[config.mk]
export PLATFORM = ihp-sg13g2
export DESIGN_NAME = hamming_rx
export DESIGN_NICKNAME = d
export VERILOG_FILES = /design/src/rtl/hamming_pkg.sv /design/src/rtl/hamming74_decode.sv /design/src/rtl/hamming_rx.sv
export SDC_FILE = /design/constraint.sdc
export NUM_CORES = 1
export LEC_CHECK = 0
export BUFFER_PORTS_ARGS = -buffer_cell sg13g2_buf_1
export CAP_MARGIN = 40
export CORE_ASPECT_RATIO = 1.4
export CORE_UTILIZATION = 45
export CTS_BUF_LIST = sg13g2_buf_4 sg13g2_buf_8
export DETAILED_ROUTE_END_ITERATION = 7
export GPL_ROUTABILITY_DRIVEN = 0
export PLACE_DENSITY_LB_ADDON = 0.3
export SETUP_SLACK_MARGIN = 0.1
export SKIP_LAST_GASP = 1
export SYNTH_ARGS = -nofsm -noshare
export SYNTH_HDL_FRONTEND = slang
export SYNTH_SLANG_ARGS = --single-unit
export TNS_END_PERCENT = 5
[constraint.sdc]
create_clock -name clk -period 2.7 [get_ports clk]
set_input_delay 0.135 -clock clk [delete_from_list [all_inputs] [get_ports clk]]
set_output_delay 0.135 -clock clk [all_outputs]
set_load 0.05 [all_outputs]
[src/rtl/hamming_pkg.sv]
// hamming_pkg: shared types and constants for the Hamming(7,4) serial receiver
package hamming_pkg;
   typedef enum logic [2:0] {IDLE, START, DATA, STOP, DECODE} rx_state_t;
   typedef logic [7:1] codeword_t;
   typedef logic [2:0] syndrome_t;
   localparam int CW_BITS = 7;
   localparam int DATA_BITS = 4;
endpackage

[src/rtl/hamming74_decode.sv]
// hamming74_decode: combinational Hamming(7,4) syndrome, single-bit correction and data extraction
// Ports: cw (codeword, position 1..7), data ({d4,d3,d2,d1} after correction),
//        syn ({s4,s2,s1}, equals the failing position), err (syndrome nonzero)
module hamming74_decode
   import hamming_pkg::*;
(
   input  codeword_t              cw,
   output logic [DATA_BITS-1:0]   data,
   output syndrome_t              syn,
   output logic                   err
);
   codeword_t fixed;
   always_comb begin
      syn = {cw[4] ^ cw[5] ^ cw[6] ^ cw[7],
             cw[2] ^ cw[3] ^ cw[6] ^ cw[7],
             cw[1] ^ cw[3] ^ cw[5] ^ cw[7]};
      fixed = cw;
      for (int i = 1; i <= CW_BITS; i++) fixed[i] = cw[i] ^ (syn == 3'(i));
   end
   assign err  = |syn;
   assign data = {fixed[7], fixed[6], fixed[5], fixed[3]};
endmodule

[src/rtl/hamming_rx.sv]
// hamming_rx: UART-style receiver for one Hamming(7,4) codeword per frame, with correction
// Ports: clk, rst_n (sync, active-low), rx_in (async line, idle high),
//        data_out/syndrome/err_corrected (last accepted codeword), data_valid (pulse),
//        frame_err (pulse on bad stop bit), busy (FSM not idle)
module hamming_rx
   import hamming_pkg::*;
#(
   parameter int CLKS_PER_BIT = 2700
)
(
   input  logic       clk,
   input  logic       rst_n,
   input  logic       rx_in,
   output logic [3:0] data_out,
   output logic [2:0] syndrome,
   output logic       err_corrected,
   output logic       data_valid,
   output logic       frame_err,
   output logic       busy
);
   localparam int CNT_W = $clog2(CLKS_PER_BIT);
   rx_state_t         state, state_next;
   logic              rx_meta, rx_s, tick;
   logic [CNT_W-1:0]  cnt;
   logic [2:0]        bitcnt;
   codeword_t         sr;
   logic [3:0]        dec_data;
   syndrome_t         dec_syn;
   logic              dec_err;

   hamming74_decode u_dec (.cw(sr), .data(dec_data), .syn(dec_syn), .err(dec_err));

   always_ff @(posedge clk) begin
      if (!rst_n) {rx_s, rx_meta} <= 2'b11;
      else {rx_s, rx_meta} <= {rx_meta, rx_in};
   end

   always_ff @(posedge clk) begin
      if (!rst_n) state <= IDLE;
      else state <= state_next;
   end

   // START samples half a bit in, so every later sample lands mid-bit
   always_comb tick = cnt == CNT_W'((state == START ? CLKS_PER_BIT / 2 : CLKS_PER_BIT) - 1);

   always_comb begin
      state_next = state;
      unique case (state)
         IDLE:    state_next = rx_s ? IDLE : START;
         START:   state_next = tick ? (rx_s ? IDLE : DATA) : START;
         DATA:    state_next = (tick && bitcnt == 3'(CW_BITS - 1)) ? STOP : DATA;
         STOP:    state_next = tick ? (rx_s ? DECODE : IDLE) : STOP;
         DECODE:  state_next = IDLE;
         default: state_next = IDLE;
      endcase
   end

   always_comb busy = state != IDLE;

   // Outputs load on the stop-sample edge so they are stable while data_valid is high
   always_ff @(posedge clk) begin
      if (!rst_n) begin
         cnt           <= '0;
         bitcnt        <= '0;
         sr            <= '0;
         data_out      <= '0;
         syndrome      <= '0;
         err_corrected <= 1'b0;
         data_valid    <= 1'b0;
         frame_err     <= 1'b0;
      end else begin
         cnt        <= (state == IDLE || tick || state_next != state) ? '0 : cnt + CNT_W'(1);
         bitcnt     <= state != DATA ? 3'd0 : bitcnt + 3'(tick);
         sr         <= (state == DATA && tick) ? {rx_s, sr[7:2]} : sr;
         data_valid <= state == STOP && tick && rx_s;
         frame_err  <= state == STOP && tick && !rx_s;
         if (state == STOP && tick && rx_s) begin
            data_out      <= dec_data;
            syndrome      <= dec_syn;
            err_corrected <= dec_err;
         end
      end
   end
endmodule
* Yosys cells after proc, flatten, opt, wreduce, memory -nomap -nowiden
Cells that the tools add are included.
** Operators by class
- Order comparisons :: 0
- Reductions and logical operators :: 13
- Shift operators :: 0
- Multiply operators :: 0
- Div/mod/pow operators :: 0
- Mux-type cells :: 8
- Bitwise operators :: 14
- Add/subtract/negate cells :: 3
- Eq/ne operators :: 11
** Operators by type and width (number)
- $xor 1x1->1 :: 13
- $add 12x1->12 const B :: 1
- $eq 12x12->1 :: 1
- $eq 3x3->1 const B :: 4
- $mux 12 :: 1
- $pmux 3 s4 :: 1
- $sub 12x1->12 const B :: 1
- $eq 3x2->1 const B :: 3
- $mux 3 :: 2
- $logic_and 1x1->1 :: 5
- $mux 2 :: 2
- $reduce_or 2->1 :: 2
- $add 3x1->3 :: 1
- $eq 3x1->1 const B :: 1
- $logic_not 3->1 :: 1
- $ne 3x2->1 const B :: 1
- $ne 3x3->1 :: 1
- $reduce_bool 3->1 :: 1
- $reduce_or 3->1 :: 1
- $logic_or 1x1->1 :: 2
- $mux 1 :: 2
- $logic_not 1->1 :: 1
- $not 1->1 :: 1
** Storage, ports and cells
- Memory bits (writable) :: 0
- Memories kept :: 0
- Latch bits :: 0
- Output and inout bits :: 11
- ROM bits :: 0
- Register bits :: 37

* Depth between registers and ports, before layout
- Depth after elaboration :: 10
- Gate-level depth with buffers :: 7

* Cells and area by module
Synthesis repeated with hierarchy kept, for this count alone.
** Unflattened totals
- Cell total of the unflattened synthesis :: 201
- Area, all modules :: 3536.2 um2
** By module, submodules not included
- hamming_rx :: cells an instance 173, times used 1, area each 3207.8 um2
- hamming74_decode :: cells an instance 28, times used 1, area each 328.4 um2

* Worst setup path before layout
No wires, ideal clock.
- Kind :: reg-to-reg
- From :: reg state[2]
- To :: reg sr[0]
- Arrival time :: 1.407 ns
- Data required time :: 2.578 ns
- Setup time :: 0.122 ns
- Period minus slack after synthesis :: 1.529 ns
- Stages on the path, launching flop included :: 7
- Buffers on the path :: 0
- Path slack :: 1.171 ns
- Path through :: dfrbpq_1 -> nor2b_2 -> and2_1 -> or4_1 -> a21o_1 -> nor4_2 -> mux2_1
** On the way
- Word-level cells in the longest chain between the ends :: 5
- Elaborated cells on any way between the ends :: 6
** Ends and longest elaborated chain
- from (decl) :: line hamming_rx.sv:22 : rx_state_t state, state_next;
- from (signal assigned) :: line hamming_rx.sv:40 : else state <= state_next;
- $eq 3x1->1 :: line hamming_rx.sv:44 : always_comb tick = cnt == CNT_W'((state == START ? CLKS_PER_BIT / 2 : CLKS_PER_BIT) - 1);
- $mux 12 :: line hamming_rx.sv:44
- $sub 12x1->12 :: line hamming_rx.sv:44
- $eq 12x12->1 :: line hamming_rx.sv:44
- $logic_and 1x1->1 (*) :: line hamming_rx.sv:74 : sr <= (state == DATA && tick) ? {rx_s, sr[7:2]} : sr;
- to (signal assigned) :: line hamming_rx.sv:74
- to (decl) :: line hamming_rx.sv:26 : codeword_t sr;
Mark *: on every way between the ends. The rest lies on a longest branch, timed or not.
A chain may end at the register's enable or synchronous reset.

* Worst setup path in the final report
- From :: reg cnt[6]
- To :: reg data_out[1]
** On the way
- Word-level cells in the longest chain between the ends :: 3
** Ends and longest elaborated chain
- from (decl) :: line hamming_rx.sv:24 : logic [CNT_W-1:0] cnt;
- from (signal assigned) :: line hamming_rx.sv:72 : cnt <= (state == IDLE || tick || state_next != state) ? '0 : cnt + CNT_W'(1);
- $eq 12x12->1 :: line hamming_rx.sv:44
- $logic_and 1x1->1 (2 in a row) :: line hamming_rx.sv:77 : if (state == STOP && tick && rx_s) begin
- to (signal assigned) :: line hamming_rx.sv:78 : data_out <= dec_data;
- to (decl) :: line hamming_rx.sv:14 : output logic [3:0] data_out,
Every way passes these cells.

==> flow_summary.toml <==
[status]
outcome = "complete, no violations"

[timing]
fin_setup_tns_ns = 0
period_share_pct = 62.0
period_minus_slack_ns = 1.67
max_freq_mhz = 597
hold_viol = 0
max-slew-margin-rel_pct = 82.6
finClkSkew_ns = 0.00667
drv_slew = 0
setup_viol = 0
tightest_slew_ns = 0.436
drv_fanout = 0
worst_slack_ns = 1.03
grt_setup_unrepaired = "no"

[synthesis]
ys_types = 27
synthTopCellsByArea = "dfrbpq_1, mux2_1, xnor2_1"
seq_area_frac_synth_pct = 51.5
synth_cells = 190
netlist.area_leader.share_pct = 51.5
syn-cell-area_sq_um = 3420
yosysTopAreaCell = "dfrbpq_1"
syn_avg_cell_area_sq_um = 18.0
synth_seq_cells = 36
yosys_warnings = 1

[worst_hold_path]
min_path_cells = 2
whs_endpoint = "rx_meta$_SDFF_PN1_"
hp-start = "rx_in"
hp-class = "in2reg"

[drt]
wl_per_cell_um = 19.9
ant_nets = 0
via_per_inst = 5.40
dr.pass1.iters = 4
drcViolationCount = 0
vias = 1351
drt_iter0_markers = 62
wirelength_um = 4970

[placed_design]
dp_slack_ns = 1.03
dp.cells = 237
portBuffers = 13
hpwlAfterDp_um = 3830
placed_area_sq_um = 3760

[critical_path]
crit_fanout = 6
reg2reg_depth = 7
rrSetupSlack_ns = 1.03
path_cells = "nand2b_1 -> nor4_1 -> nand4_1 -> a21oi_1 -> buf_1 -> mux2_1 -> and2_1"
crit_path_start_kind = "flop"
path_buf_inv = 1
cpMaxStageDelayCell = "a21oi_1"
cp_top_family = "simple AND/OR/NAND/NOR gates"
crit_required_ns = 2.81
worstReg2RegEnd = "data_out[1]$_SDFFE_PN0P_"
cp_slowest_stage_delay_ns = 0.35
endpoint_kind = "flop"
timing.rr.start = "cnt[6]$_SDFF_PP0_"
cp_data_arrival_time_ns = 1.78
path_class = "reg2reg"

[cells_and_area]
area_growth_pct = 14.4
drive_above_1_share_pct = 4.40
mostFrequentLayoutCells = "dfrbpq_1, tiehi, and2_1, nor2_1, buf_1"
final_nets = 251
nFillCells = 426
stdcell_area_sq_um = 3920
final_cells = 250
n_antenna_cell = 0

[job]
cap_viol_max_count = 0

[pwr]
ir_worst_vdd_uv = 2030
switchingPower_w = 0.000136
intPower_w = 0.000852
leakagePower_nw = 216
p_sw_share_pct = 13.8
pwr-share-clk_pct = 25.0
share_comb_of_total_power_pct = 1.9
seq_power_share_pct = 73.1
power.density_nw_per_um2 = 252

[global_routing]
grt_max_degree = 9
overflow = 0
grt_pass1_wl_um = 8320
grt_pass1_vias = 1397
grt_use_total_pct = 5.06
antenna_found_initial = 0

[floorplan]
num_tap_cells = 0
core_area_sq_um = 7220
start_util_pct = 47.4
die-area_sq_um = 15000
rows = 26
ioPinCount = 14
fp.dieH_um = 138
die_w_um = 109

[clock_network]
cts-root-buf = "buf_4"
postCtsSetupBuffers = 0
clock_path_buffers = 2
clock-sinks = 36
cts_tree = "built"
postCtsResizedCells = 0
clk_pin_slew_ns = 0.04
cts_hold_buf = 0
htreeDepth = 3
clock_latency_ns = 0.22
cts_buffers = 9
layout make-up:
class | instances | area, sq um | area share [%]
clock inverters | 4 | 21.8 | 0.556
inverters | 6 | 32.7 | 0.834
repair buffers | 18 | 131 | 3.34
clock buffers | 9 | 131 | 3.34
flip-flops and latches | 36 | 1760 | 45.0
tie cells | 36 | 261 | 6.67
multi-input cells | 141 | 1570 | 40.2
flip-flops by register name, indices dropped and copies added (netlist names):
| name | cells |
|---|---|
| rx_s | 1 |
| state | 3 |
| cnt | 12 |
| data_out | 4 |
| frame_err | 1 |
| bitcnt | 3 |
| sr | 7 |
| syndrome | 3 |
| err_corrected | 1 |
| rx_meta | 1 |
through the flow:
| step | hold slack [ns] | power [W] | util [%] |
|---|---|---|---|
| CTS | 0.0568 | 0.000996 | 54.2 |
| global route | 0.0557 | 0.00102 | 54.2 |
| floorplan | 0.232 | 0.000744 | - |
| global placement | 0.277 | 0.000748 | 52.1 |
| detailed placement | 0.274 | 0.000748 | 52.1 |
| finish | 0.0743 | 0.000988 | 54.2 |
synthesized netlist by cell type (all sizes together):
cell type  number
nor2           18
nand2           7
dfrbpq         36
a21o            3
and4            1
xnor2          16
nor2b           6
nand3b          2
o21ai           6
nand2b         10
a21oi           6
mux2           14
nor4            3
a221oi          1
tiehi           1
nand3           7
nand4           9
inv             6
and2           19
or3             1
or4             1
and3            1
xor2            9
nor3            1
buf             6
kinds of logic after synthesis:
| logic type | Yosys count | synth area share [%] |
|---|---|---|
| AND/OR/NAND/NOR | 86 | 23.3 |
| flip-flops | 36 | 51.5 |
| XOR/XNOR | 25 | 10.6 |
| AO/OA/AOI/OAI | 16 | 4.72 |
| multiplexers | 14 | 7.42 |
| buffers and inverters | 12 | 2.23 |
| other | 1 | 0.212 |
per-layer routing:
layer	up-vias	track usage, %	wire length (um)
Metal1	751	-	-
Metal2	574	13.8	2870
Metal3	26	7.30	1940
Metal4	0	0	155
Metal5	-	0	0
worst register-to-register path: stages (launching register included):
cell and delay [ns]:
dfrbpq_1 0.23, nand2b_1 0.08, nor4_1 0.18, nand4_1 0.25
a21oi_1 0.35, buf_1 0.22, mux2_1 0.18, and2_1 0.07
worst max-delay path by stage:
stage,end,from,depth (start not counted)
global placement,data_out[1]$_SDFFE_PN0P_,state[0]$_SDFF_PN0_,7
global route,data_out[1]$_SDFFE_PN0P_,cnt[6]$_SDFF_PP0_,7
finish,data_out[1]$_SDFFE_PN0P_,cnt[6]$_SDFF_PP0_,7
floorplan,sr[0]$_SDFFE_PN0P_,state[2]$_SDFF_PN0_,6
detailed placement,data_out[1]$_SDFFE_PN0P_,cnt[6]$_SDFF_PP0_,7
CTS,data_out[1]$_SDFFE_PN0P_,cnt[6]$_SDFF_PP0_,7
power groups by stage:
stage | combinational, W | clock (W) | sequential (W)
after floorplan | 0.0000141 | 0 | 0.000730
after global placement | 0.0000180 | 0 | 0.000730
after detailed placement | 0.0000180 | 0 | 0.000730
after CTS | 0.0000181 | 0.000257 | 0.000722
after global routing | 0.0000215 | 0.000280 | 0.000721
final | 0.0000187 | 0.000247 | 0.000722
(Power assumes the default switching activity.)
